File: config.mk
export PLATFORM = ihp-sg13g2
export DESIGN_NAME = mul_booth_pipe
export DESIGN_NICKNAME = d
export VERILOG_FILES = /design/src/rtl/mul_booth_pipe.sv
export SDC_FILE = /design/constraint.sdc
export NUM_CORES = 1
export LEC_CHECK = 0
export BUFFER_PORTS_ARGS = -buffer_cell sg13g2_buf_2
export CAP_MARGIN = 20
export CORE_UTILIZATION = 45
export CTS_BUF_LIST = sg13g2_buf_8
export DETAILED_ROUTE_END_ITERATION = 8
export HOLD_SLACK_MARGIN = 0.06
export PLACE_DENSITY = 0.61
export RECOVER_POWER = 50
export SYNTH_ARGS = -nofsm -noshare
export SYNTH_HDL_FRONTEND = slang
export SYNTH_SLANG_ARGS = --single-unit
File: constraint.sdc
create_clock -name clk -period 3.3 [get_ports clk]
set_input_delay 0.99 -clock clk [delete_from_list [all_inputs] [get_ports clk]]
set_output_delay 0.99 -clock clk [all_outputs]
set_load 0.03 [all_outputs]
File: src/rtl/mul_booth_pipe.sv
`default_nettype none
// ============================================================================
// Module   : mul_booth_pipe
// Purpose  : Three-stage pipelined radix-4 Booth / Wallace-tree multiplier.
//            It has a per-beat signed/unsigned mode, valid/ready handshakes
//            on both sides and a sideband tag that travels with each op.
//            S1 holds the Booth partial products.
//            S2 holds the Wallace-tree sum/carry rows.
//            S3 holds the final product, which drives the out_* ports.
// Ports    : clk, rst          clock, synchronous active-high reset
//            in_valid/in_ready operand handshake
//            in_a, in_b        multiplicand / multiplier (WIDTH bits)
//            in_signed         1: two's complement operands, 0: unsigned
//            in_tag            sideband tag (TAG_W bits)
//            out_valid/out_ready product handshake
//            out_prod          exact product (2*WIDTH bits)
//            out_tag           tag of the op that produced out_prod
// Revision : 1.0 - initial release
// ============================================================================
module mul_booth_pipe #(
   parameter int WIDTH = 16,
   parameter int TAG_W = 4
) (
   input  logic                 clk,
   input  logic                 rst,
   input  logic                 in_valid,
   output logic                 in_ready,
   input  logic [WIDTH-1:0]     in_a,
   input  logic [WIDTH-1:0]     in_b,
   input  logic                 in_signed,
   input  logic [TAG_W-1:0]     in_tag,
   output logic                 out_valid,
   input  logic                 out_ready,
   output logic [2*WIDTH-1:0]   out_prod,
   output logic [TAG_W-1:0]     out_tag
);

   localparam int PW  = 2 * WIDTH;     // product width
   localparam int XW  = WIDTH + 2;     // extended operand width
   localparam int NPP = WIDTH / 2 + 1; // number of Booth partial products

   // Number of rows left after each 3:2 reduction level, starting from NPP.
   function automatic int rows_at(input int lvl);
      int n;
      n = NPP;
      for (int k = 0; k < lvl; k++) begin
         n = 2 * (n / 3) + (n % 3);
      end
      return n;
   endfunction

   function automatic int num_levels();
      int n;
      int lv;
      n  = NPP;
      lv = 0;
      while (n > 2) begin
         n  = 2 * (n / 3) + (n % 3);
         lv = lv + 1;
      end
      return lv;
   endfunction

   localparam int NLVL = num_levels();

   // ------------------------------------------------------------------
   // Stage handshake chain: a stage can take new data when it is empty
   // or when its own contents leave this cycle.
   // ------------------------------------------------------------------
   logic v1_q, v2_q, v3_q;
   logic w_en1, w_en2, w_en3;
   logic w_ld1, w_ld2, w_ld3;

   assign w_en3 = !v3_q || out_ready;
   assign w_ld3 = v2_q && w_en3;
   assign w_en2 = !v2_q || w_ld3;
   assign w_ld2 = v1_q && w_en2;
   assign w_en1 = !v1_q || w_ld2;
   assign w_ld1 = in_valid && w_en1;

   assign in_ready = w_en1;

   // ------------------------------------------------------------------
   // Booth radix-4 recoding. The operands are extended to XW bits, so
   // one recoding handles both modes. The mode is folded into the
   // partial products and is not needed downstream.
   // ------------------------------------------------------------------
   logic [XW-1:0] w_ax;
   logic [XW-1:0] w_bx;
   logic [XW:0]   w_bz;    // multiplier with the implicit zero below bit 0
   logic [PW-1:0] w_ax_pw;
   logic [PW-1:0] w_pp [NPP];

   assign w_ax    = {{2{in_signed & in_a[WIDTH-1]}}, in_a};
   assign w_bx    = {{2{in_signed & in_b[WIDTH-1]}}, in_b};
   assign w_bz    = {w_bx, 1'b0};
   assign w_ax_pw = {{(PW-XW){w_ax[XW-1]}}, w_ax};

   generate
      for (genvar i = 0; i < NPP; i++) begin : g_booth
         logic [2:0]    w_trip;
         logic [PW-1:0] w_mag;
         logic [PW-1:0] w_sgn;
         logic          w_neg;

         assign w_trip = w_bz[2*i+2 : 2*i];
         // 100/101/110 select a negative digit; 111 is zero, not -0.
         assign w_neg  = w_trip[2] & ~(w_trip[1] & w_trip[0]);

         always_comb begin
            w_mag = '0;
            case (w_trip)
               3'b001, 3'b010, 3'b101, 3'b110: w_mag = w_ax_pw;
               3'b011, 3'b100:                 w_mag = w_ax_pw << 1;
               default:                        w_mag = '0;
            endcase
         end

         assign w_sgn    = w_neg ? (~w_mag + 1'b1) : w_mag;
         assign w_pp[i]  = w_sgn << (2 * i);
      end
   endgenerate

   // ------------------------------------------------------------------
   // Stage S1 registers
   // ------------------------------------------------------------------
   logic [PW-1:0]    pp_q [NPP];
   logic [TAG_W-1:0] tag1_q;

   always_ff @(posedge clk) begin
      if (w_ld1) begin
         pp_q   <= w_pp;
         tag1_q <= in_tag;
      end
   end

   // ------------------------------------------------------------------
   // Wallace tree: each level compresses every full group of three rows
   // into a sum row and a carry row. Leftover rows pass straight through.
   // Two spare columns keep the constant-index loop bounds in range.
   // ------------------------------------------------------------------
   logic [PW-1:0] w_t [NLVL+1][NPP+2];

   always_comb begin
      for (int l = 0; l <= NLVL; l++) begin
         for (int r = 0; r < NPP + 2; r++) begin
            w_t[l][r] = '0;
         end
      end
      for (int r = 0; r < NPP; r++) begin
         w_t[0][r] = pp_q[r];
      end
      for (int l = 0; l < NLVL; l++) begin
         for (int g = 0; g < NPP / 3; g++) begin
            if (g < rows_at(l) / 3) begin
               w_t[l+1][2*g]   = w_t[l][3*g] ^ w_t[l][3*g+1] ^ w_t[l][3*g+2];
               w_t[l+1][2*g+1] = ((w_t[l][3*g]   & w_t[l][3*g+1]) |
                                  (w_t[l][3*g]   & w_t[l][3*g+2]) |
                                  (w_t[l][3*g+1] & w_t[l][3*g+2])) << 1;
            end
         end
         for (int r = 0; r < 2; r++) begin
            if (r < rows_at(l) % 3) begin
               w_t[l+1][2*(rows_at(l)/3)+r] = w_t[l][3*(rows_at(l)/3)+r];
            end
         end
      end
   end

   // ------------------------------------------------------------------
   // Stage S2 registers
   // ------------------------------------------------------------------
   logic [PW-1:0]    sum_q,   sum_d;
   logic [PW-1:0]    carry_q, carry_d;
   logic [TAG_W-1:0] tag2_q;

   assign sum_d   = w_t[NLVL][0];
   assign carry_d = w_t[NLVL][1];

   always_ff @(posedge clk) begin
      if (w_ld2) begin
         sum_q   <= sum_d;
         carry_q <= carry_d;
         tag2_q  <= tag1_q;
      end
   end

   // ------------------------------------------------------------------
   // Stage S3 registers, valid bits and the output product
   // ------------------------------------------------------------------
   logic [PW-1:0]    prod_q, prod_d;
   logic [TAG_W-1:0] tag3_q;
   logic             v1_d, v2_d, v3_d;

   assign prod_d = sum_q + carry_q;
   assign v1_d   = w_en1 ? in_valid : v1_q;
   assign v2_d   = w_en2 ? v1_q     : v2_q;
   assign v3_d   = w_en3 ? v2_q     : v3_q;

   always_ff @(posedge clk) begin
      if (rst) begin
         v1_q   <= 1'b0;
         v2_q   <= 1'b0;
         v3_q   <= 1'b0;
         prod_q <= '0;
         tag3_q <= '0;
      end else begin
         v1_q <= v1_d;
         v2_q <= v2_d;
         v3_q <= v3_d;
         if (w_ld3) begin
            prod_q <= prod_d;
            tag3_q <= tag2_q;
         end
      end
   end

   assign out_valid = v3_q;
   assign out_prod  = prod_q;
   assign out_tag   = tag3_q;

endmodule
`default_nettype wire
==> results of run 1 <==
==> per-layer routing <==
layer | routed length [um] | vias up
Metal1 | - | 11200
Metal2 | 42100 | 9923
Metal3 | 47500 | 752
Metal4 | 4840 | 36
Metal5 | 306 | -
==> worst max-delay path: stages <==
cell      delay [ns]
buf_1           0.12
or4_1           0.40
buf_1           0.20
a22oi_1         0.19
nand3_1         0.18
nand3b_1        0.19
nand3b_1        0.18
nand3b_1        0.18
o21ai_1         0.17
a221oi_1        0.11
a21o_1          0.15
==> flip-flops by register name, indices dropped and copies added (netlist names) <==
name / flops
v1_q: 1
v2_q: 1
out_tag: 4
carry_q: 26
pp_q: 160
out_prod: 32
tag2_q: 4
tag1_q: 4
sum_q: 32
out_valid: 1
==> through the flow <==
stage | power, W | area [um2]
2_1_floorplan | 0.00951 | 43100
5_1_grt | 0.0132 | 43900
4_1_cts | 0.0125 | 44000
3_5_place_dp | 0.0105 | 42800
3_3_place_gp | 0.0104 | 42800
6_report | 0.0124 | 43900
==> cell usage after synthesis (all sizes together) (4+ instances only) <==
library cell and n:
mux2 61, dfrbpq 265, inv 64, nand2b 45, nand3 59, or2 22, and2 30, nand2 464
xnor2 313, a22oi 148, nor2 309, buf 386, nor3 51, nand3b 15, a21o 60, nor4 9
a221oi 58, xor2 87, or3 7, and3 9, o21ai 399, nand4 4, or4 4, a21oi 252
nor2b 44
==> area by class of cell <==
type                    count  area (um2)
multi-input cells        2453       24600
repair buffers            376        2830
fillers                  5560       46300
inverters                  64         356
clock buffers              50        1180
clock inverters             3        18.1
tie cells                 265        1920
flip-flops and latches    265       13000
==> path summary, 6_finish.rpt <==
check	to	from	slack, ns
max	pp_q[95]	in_a[0]	0.42
min	sum_q[4]	sum_q[4]	0.29
max reg2reg	out_prod[31]	carry_q[6]	0.97
min reg2reg	sum_q[4]	sum_q[4]	0.29
==> where the power goes <==
group | internal [W] | switching [W]
clock network | 0.00112 | 0.000869
logic | 0.00205 | 0.00278
registers | 0.00515 | 0.000450
total | 0.00832 | 0.00410
==> cells by family after synthesis <==
| logic type | Yosys count | synth area share |
|---|---|---|
| mux | 61 | 0.0269 |
| compound gates | 917 | 0.222 |
| xor+xnor | 400 | 0.141 |
| other cells | 1 | 0.000176 |
| flops | 265 | 0.315 |
| buf+inv | 450 | 0.0861 |
| simple gates | 1075 | 0.209 |
==> parameters.txt, run 1 <==
Parameter                              Value

STA
  Minimum clock period after layout ... 2.88 ns
  Final-layout setup total negative slack ... 0 ns
  Final hold violation count ... 0
  Max-slew headroom at the worst pin ... 0.796
  Period utilisation layout ... 0.872
  Final count of pins violating max slew ... 0
  Slew at the pin closest to its max-slew limit ... 0.512 ns
  Max-fanout violation count ... 0
  Minimum hold slack ... 0.288 ns
  Worst setup margin ... 0.424 ns
  Number of failing setup endpoints in the final timing report ... 0
  Maximum clock frequency ... 0.348 GHz
  Worst Clk Skew ... 0.0139 ns
  RSZ-0062 raised after global routing ... false

Route
  Via Count ... 21900
  Number of remaining DRC errors ... 0
  Violation count after the first detailed-routing iteration ... 1586
  Total wirelength of the detailed-routed design ... 94800 um
  Residual antenna-violating net count after detailed routing ... 0
  Number of iterations in the first detailed-routing pass ... 5
  Via count normalized by instance count ... 6.29
  Wire length per cell ... 27.3 um

Logic synthesis
  Synthesized instance count ... 3169
  #FFs+latches synth ... 265
  Unique masters post-synth ... 37
  Cell type contributing the most total cell area after synthesis ... dfrbpq_1
  Number of warning messages in the yosys log ... 1
  Main synth FF type ... dfrbpq_1
  Portion of synthesized cell area occupied by the leading cell type ... 0.315
  Sequential share of the synthesized area ... 0.315
  Mapped cell area ... 41200 um2
  Ranking of synthesized cells by area ... dfrbpq_1 32%, xnor2_1 11%, o21ai_1 8.8%
  Mean cell area of the mapped netlist ... 13.0 um2

Setup path
  Reg2reg path depth ... 11
  Worst setup EP type ... register
  Kind of critical path ... input port to register
  Critical path startpoint category ... input port
  Req. time, crit path ... 3.49 ns
  Critical path data arrival time ... 3.07 ns
  Maximum net fanout on the critical path ... 8

Floorplanning
  Width of the chip ... 337 um
  Die area ... 114000 um2
  FP Rows ... 79
  Die boundary height ... 337 um
  Number of tapcells ... 0
  Boundary pin count ... 79
  Initial standard-cell utilization of the core ... 0.457
  Core Box Area ... 90200 um2

Finish
  Filler-free cell count of the finished design ... 3476
  Most common library cell in the layout ignoring fill and taps ... nand2_1
  Antenna diode count ... 0
  Relative area change from synthesis to final layout ... 6.66%
  Utilization of the core after routing ... 0.487
  Fraction of final layout cells with drive strength greater than 1 ... 0.0325
  Leading cell types in the layout, fill and taps excluded ... 463 x nand2_1, 399 x o21ai_1, 327 x buf_1, 313 x xnor2_1, 306 x nor2_1
  Layout Nets ... 3509

Job
  Max-Cap Viols ... 0

Clock tree
  Post-CTS Hold Buffers ... 0
  Resize count post-CTS ... 0
  Number of CTS-inserted buffers ... 43
  Clk pin slew, worst setup/hold paths ... 0.03 ns
  Post-CTS setup buffer count ... 0
  TritonCTS clock tree ... done
  Worst-case clock buffer depth ... 3
  Number of H-tree levels ... 3
  Root buffer cell ... buf_8
  Skew-Pair Late Insertion Delay ... 0.32 ns
  Number of clock sinks seen by CTS ... 265

Placement
  Routability-driven placement congestion ratio ... 0.541
  Half-perimeter wire length of the detailed placement result ... 78800 um
  I/O Buffers ... 78
  Placed Cells ... 3423
  Worst-case setup slack after placement ... 0.235 ns

GRT
  Number of global-route vias before repair ... 21400
  Metal3 track demand over resource ... 0.195
  Antenna violations before repair ... 0
  Wire length of the first global-routing pass ... 145000 um
  Global Route Usage Sum ... 0.108
  Metal2 Use GR ... 0.234
  Fraction of Metal4 tracks used by global routing ... 0.00556
  Largest net degree at the start of global routing ... 9
  Gr ovfl total ... 0
  Busiest layer in global routing ... Metal2

Power and ir drop
  Leakage power ... 3040 nW
  Pwr Density ... 283 nW/um2
  Max rail drop VDD ... 11.2 mV

Run status
  Status ... finished clean

Hold path
  Path class of the lowest-slack min-delay path ... register to register
  Cell depth of the worst hold path ... 2
No activity file was read; power rests on OpenSTA's default activity.
==> run 2: changes to the inputs <==
- CELL_PAD_IN_SITES_DETAIL_PLACEMENT: not set -> 1
- CELL_PAD_IN_SITES_GLOBAL_PLACEMENT: not set -> 2
- CORE_UTILIZATION: 45 -> 30
- PLACE_DENSITY: 0.61 -> 0.63
- clock period: 3.3 -> 3.5 ns (I/O delays scaled with it)
==> parameters.txt, run 2 (synthesis results as in run 1) <==
Parameter                              Value

Run status
  Status ... finished clean

Placement
  Half-perimeter wire length of the detailed placement result ... 95000 um
  I/O Buffers ... 78
  Placement Cell Area ... 42900 um2
  Routability-driven placement congestion ratio ... 0.501

Finish
  Antenna diode count ... 0
  Final-layout fill cell count ... 10300
  Utilization of the core after routing ... 0.324
  Register name with the most flops ... pp_q
  Most common library cell in the layout ignoring fill and taps ... nand2_1
  Leading cell types in the layout, fill and taps excluded ... 463 x nand2_1, 399 x o21ai_1, 337 x buf_1, 313 x xnor2_1, 306 x nor2_1
  Area of all placed cells without fillers ... 43900 um2
  Relative area change from synthesis to final layout ... 6.75%
  Layout Nets ... 3516
  Max FFs per register ... 160
  Fraction of final layout cells with drive strength greater than 1 ... 0.0319

GRT
  Number of global-route vias before repair ... 22800
  Antenna violations before repair ... 0
  Global Route Usage Sum ... 0.0874
  Largest net degree at the start of global routing ... 9
  Wire length of the first global-routing pass ... 167000 um
  Gr ovfl total ... 0

Clock tree
  Root buffer cell ... buf_8
  Number of clock sinks seen by CTS ... 265
  Resize count post-CTS ... 0
  Skew-Pair Late Insertion Delay ... 0.32 ns
  Post-CTS Hold Buffers ... 0
  Clk pin slew, worst setup/hold paths ... 0.03 ns
  Post-CTS setup buffer count ... 0
  TritonCTS clock tree ... done
  Number of H-tree levels ... 3
  Number of CTS-inserted buffers ... 43
  Worst-case clock buffer depth ... 3

Setup path
  Critical path data arrival time ... 3.26 ns
  Cell-by-cell listing of the critical path ... buf_1 > nor4_1 > buf_1 > nand4_1 > nor2_2 > a21oi_2 > or2_1 > or2_1 > nand2b_1 > mux2_1 > a21oi_1 > a22oi_1 > o21ai_1
  Critical path startpoint category ... input port
  Worst setup EP type ... register
  Slowest stage cell, crit path ... nand4_1
  Req. time, crit path ... 3.68 ns
  Kind of critical path ... input port to register
  Maximum single-stage delay on the critical path ... 0.32 ns
  Maximum net fanout on the critical path ... 8

Route
  Wire length per cell ... 32.3 um
  Via count normalized by instance count ... 6.22
  Total wirelength of the detailed-routed design ... 112000 um
  Number of iterations in the first detailed-routing pass ... 5
  Via Count ... 21700
  Violation count after the first detailed-routing iteration ... 969
  Residual antenna-violating net count after detailed routing ... 0
  Number of remaining DRC errors ... 0

Floorplanning
  Width of the chip ... 405 um
  Number of tapcells ... 0
  Die area ... 164000 um2
  Die boundary height ... 405 um
  Initial standard-cell utilization of the core ... 0.303
  Core Box Area ... 136000 um2
  FP Rows ... 97
  Boundary pin count ... 79

STA
  Final count of pins violating max slew ... 0
  Period utilisation layout ... 0.878
  Minimum clock period after layout ... 3.07 ns
  Minimum hold slack ... 0.285 ns
  Max-slew headroom at the worst pin ... 0.761
  Maximum clock frequency ... 0.325 GHz
  Final-layout setup total negative slack ... 0 ns
  Slew at the pin closest to its max-slew limit ... 0.599 ns
  RSZ-0062 raised after global routing ... false
  Max-fanout violation count ... 0
  Final hold violation count ... 0
  Number of failing setup endpoints in the final timing report ... 0
  Worst Clk Skew ... 0.0135 ns

Power and ir drop
  Leakage power ... 5560 nW
  Max rail drop VDD ... 3.45 mV
  Pwr Density ... 269 nW/um2

Job
  Max-Cap Viols ... 0

Hold path
  Path class of the lowest-slack min-delay path ... register to register
[run 2: cell types whose count changed in the layout (fill, tap and decap cells not counted), sizes merged]
cell  delta
inv      -1
buf      +7
[run 2: routing by layer]
metal   vias up  track usage  wire length, um
Metal5        -            0                0
Metal4        0      0.00170             2560
Metal3      348        0.158            56400
Metal2    10100        0.192            53400
Metal1    11200            -                -
[run 2: per-stage QoR]
step | std cells | setup WS (ns) | power (W)
finish | 3482 | 0.426 | 0.0118
global route | 3482 | 0.256 | 0.0127
CTS | 3482 | 0.591 | 0.0120
detailed placement | 3430 | 0.226 | 0.0101
global placement | 3430 | 0.270 | 0.00994
floorplan | 3433 | 0.762 | 0.00897
[run 2: cell type report]
cell class / instances / area (um2) / area share
Timing Repair Buffer: 383 / 2870 / 0.0653
Multi-Input combinational cell: 2453 / 24600 / 0.560
Inverter: 64 / 356 / 0.00809
Sequential cell: 265 / 13000 / 0.295
Clock buffer: 50 / 1180 / 0.0268
Tie cell: 265 / 1920 / 0.0438
Clock inverter: 2 / 14.5 / 0.000330
[run 2: power breakdown]
group          total [W]  internal (W)  switching, W
combinational    0.00462       0.00194       0.00268
clock            0.00190       0.00105      0.000837
sequential       0.00530       0.00486      0.000439
[run 2: final timing paths]
kind	start	endpoint	slack [ns]	depth (start not counted)
setup / recovery	in_a[3]	pp_q[272]	0.43	13
hold / removal	sum_q[4]	sum_q[4]	0.28	2
setup reg to reg	sum_q[6]	out_prod[31]	1.05	11
hold reg to reg	sum_q[4]	sum_q[4]	0.28	2
[run 2: critical path: cells and delay by family]
family	cells	cell delay (ns)
simple gates	6	1.32
compound gates	4	0.42
mux	1	0.14
buf+inv	2	0.31
==> run 3: changes to the inputs <==
- MAX_ROUTING_LAYER: not set -> Metal4
==> parameters.txt, run 3 (synthesis results as in run 1) <==
Parameter                              Value

Run status
  Status ... finished clean

Finish
  Fraction of final layout cells with drive strength greater than 1 ... 0.0319
  Relative area change from synthesis to final layout ... 6.75%
  Antenna diode count ... 0
  Layout Nets ... 3516
  Most common library cell in the layout ignoring fill and taps ... nand2_1
  Max FFs per register ... 160
  Register name with the most flops ... pp_q
  Leading cell types in the layout, fill and taps excluded ... 463 x nand2_1, 399 x o21ai_1, 337 x buf_1, 313 x xnor2_1, 306 x nor2_1
  Filler-free cell count of the finished design ... 3482

Hold path
  Critical hold path startpoint ... sum_q[4]
  Hold endpoint ... sum_q[4]
  Cell depth of the worst hold path ... 2
  Path class of the lowest-slack min-delay path ... register to register

Setup path
  Maximum net fanout on the critical path ... 8
  Critical path startpoint category ... input port
  Reg2Reg Launch Point ... sum_q[6]
  Kind of critical path ... input port to register
  Slowest stage cell, crit path ... nand4_1
  Req. time, crit path ... 3.68 ns
  Worst setup slack for register-to-register paths ... 1.05 ns
  Cell-by-cell listing of the critical path ... buf_1 > nor4_1 > buf_1 > nand4_1 > nor2_2 > a21oi_2 > or2_1 > or2_1 > nand2b_1 > mux2_1 > a21oi_1 > a22oi_1 > o21ai_1
  Worst flop-to-flop path endpoint ... out_prod[31]
  Maximum single-stage delay on the critical path ... 0.36 ns
  Worst setup EP type ... register
  Reg2reg path depth ... 11
  Critical path data arrival time ... 3.33 ns

Power and ir drop
  Leakage power ... 5560 nW
  Fraction of power consumed by the clock network ... 0.161
  Switching share of power ... 0.335
  Internal power ... 0.00785 W
  Pwr Density ... 269 nW/um2
  Part of the total power dissipated in combinational logic ... 0.391
  Max rail drop VDD ... 3.41 mV
  Share of power burned in registers ... 0.449
  Net switching power of the design ... 0.00396 W

Clock tree
  Root buffer cell ... buf_8
  Clk pin slew, worst setup/hold paths ... 0.03 ns
  Number of H-tree levels ... 3
  Number of CTS-inserted buffers ... 43
  Post-CTS setup buffer count ... 0
  Worst-case clock buffer depth ... 3
  Resize count post-CTS ... 0
  Post-CTS Hold Buffers ... 0
  Number of clock sinks seen by CTS ... 265
  Skew-Pair Late Insertion Delay ... 0.32 ns
  TritonCTS clock tree ... done

GRT
  Number of global-route vias before repair ... 23000
  Largest net degree at the start of global routing ... 9
  Gr ovfl total ... 0
  Wire length of the first global-routing pass ... 167000 um
  Global Route Usage Sum ... 0.120
  Antenna violations before repair ... 0

Floorplanning
  Die area ... 164000 um2
  Core Box Area ... 136000 um2
  Initial standard-cell utilization of the core ... 0.303
  Boundary pin count ... 79
  Width of the chip ... 405 um
  Number of tapcells ... 0
  FP Rows ... 97
  Die boundary height ... 405 um

Placement
  Half-perimeter wire length of the detailed placement result ... 95000 um
  I/O Buffers ... 78
  Placed Cells ... 3430
  Routability-driven placement congestion ratio ... 0.621

Route
  Number of remaining DRC errors ... 0
  Residual antenna-violating net count after detailed routing ... 0
  Total wirelength of the detailed-routed design ... 112000 um
  Via count normalized by instance count ... 6.23
  Violation count after the first detailed-routing iteration ... 983
  Wire length per cell ... 32.3 um
  Number of iterations in the first detailed-routing pass ... 4
  Via Count ... 21700

STA
  Max-fanout violation count ... 0
  Final-layout setup total negative slack ... 0 ns
  Final count of pins violating max slew ... 0
  Max-slew headroom at the worst pin ... 0.743
  Number of failing setup endpoints in the final timing report ... 0
  Minimum clock period after layout ... 3.15 ns
  Minimum hold slack ... 0.285 ns
  RSZ-0062 raised after global routing ... false
  Worst Clk Skew ... 0.0136 ns
  Maximum clock frequency ... 0.318 GHz
  Final hold violation count ... 0
  Period utilisation layout ... 0.899
  Slew at the pin closest to its max-slew limit ... 0.646 ns

Job
  Max-Cap Viols ... 0
## run 3: per-layer routing
layer	share of wire	vias to the layer above	track usage	routed length, um
Metal1	-	11200	-	-
Metal2	0.48	10200	0.192	53600
Metal3	0.50	318	0.158	56500
Metal4	0.020	0	0.00173	2280
Metal5	0	-	-	0
## run 3: final cells by class
class / count / area (um2)
Fill cell: 10300 / 91800
Multi-Input combinational cell: 2453 / 24600
Sequential cell: 265 / 13000
Timing Repair Buffer: 383 / 2870
Tie cell: 265 / 1920
Clock buffer: 50 / 1180
Inverter: 64 / 356
Clock inverter: 2 / 14.5
## run 3: worst max-delay path, delay by kind of cell
kind                   cells  cell delay, ns
multiplexers               1            0.14
AND/OR/NAND/NOR            6            1.38
AO/OA/AOI/OAI              4            0.43
buffers and inverters      2            0.31
## run 3: stage by stage
| step | power [W] | area, um2 | util | worst slack (ns) |
|---|---|---|---|---|
| floorplan | 0.00897 | 43100 | - | 0.762 |
| global placement | 0.00994 | 42900 | 0.316 | 0.270 |
| detailed placement | 0.0101 | 42900 | 0.316 | 0.226 |
| CTS | 0.0120 | 44100 | 0.325 | 0.591 |
| global route | 0.0127 | 43900 | 0.324 | 0.262 |
| finish | 0.0118 | 43900 | 0.324 | 0.352 |
## run 3: worst max-delay path by stage
stage | cells past startpoint | slack, ns | endpoint | from
after floorplan | 15 | 0.76 | pp_q[272] | in_a[0]
after global placement | 13 | 0.27 | pp_q[272] | in_a[3]
after detailed placement | 13 | 0.23 | pp_q[272] | in_a[3]
after CTS | 13 | 0.59 | pp_q[272] | in_a[3]
after global routing | 13 | 0.26 | pp_q[272] | in_a[3]
final | 13 | 0.35 | pp_q[272] | in_a[3]
## run 3: power groups by stage
stage | combinational, W | sequential, W | clock (W)
finish | 0.00461 | 0.00530 | 0.00190
global route | 0.00526 | 0.00538 | 0.00207
floorplan | 0.00390 | 0.00507 | 0
global placement | 0.00461 | 0.00533 | 0
detailed placement | 0.00472 | 0.00536 | 0
CTS | 0.00473 | 0.00532 | 0.00194
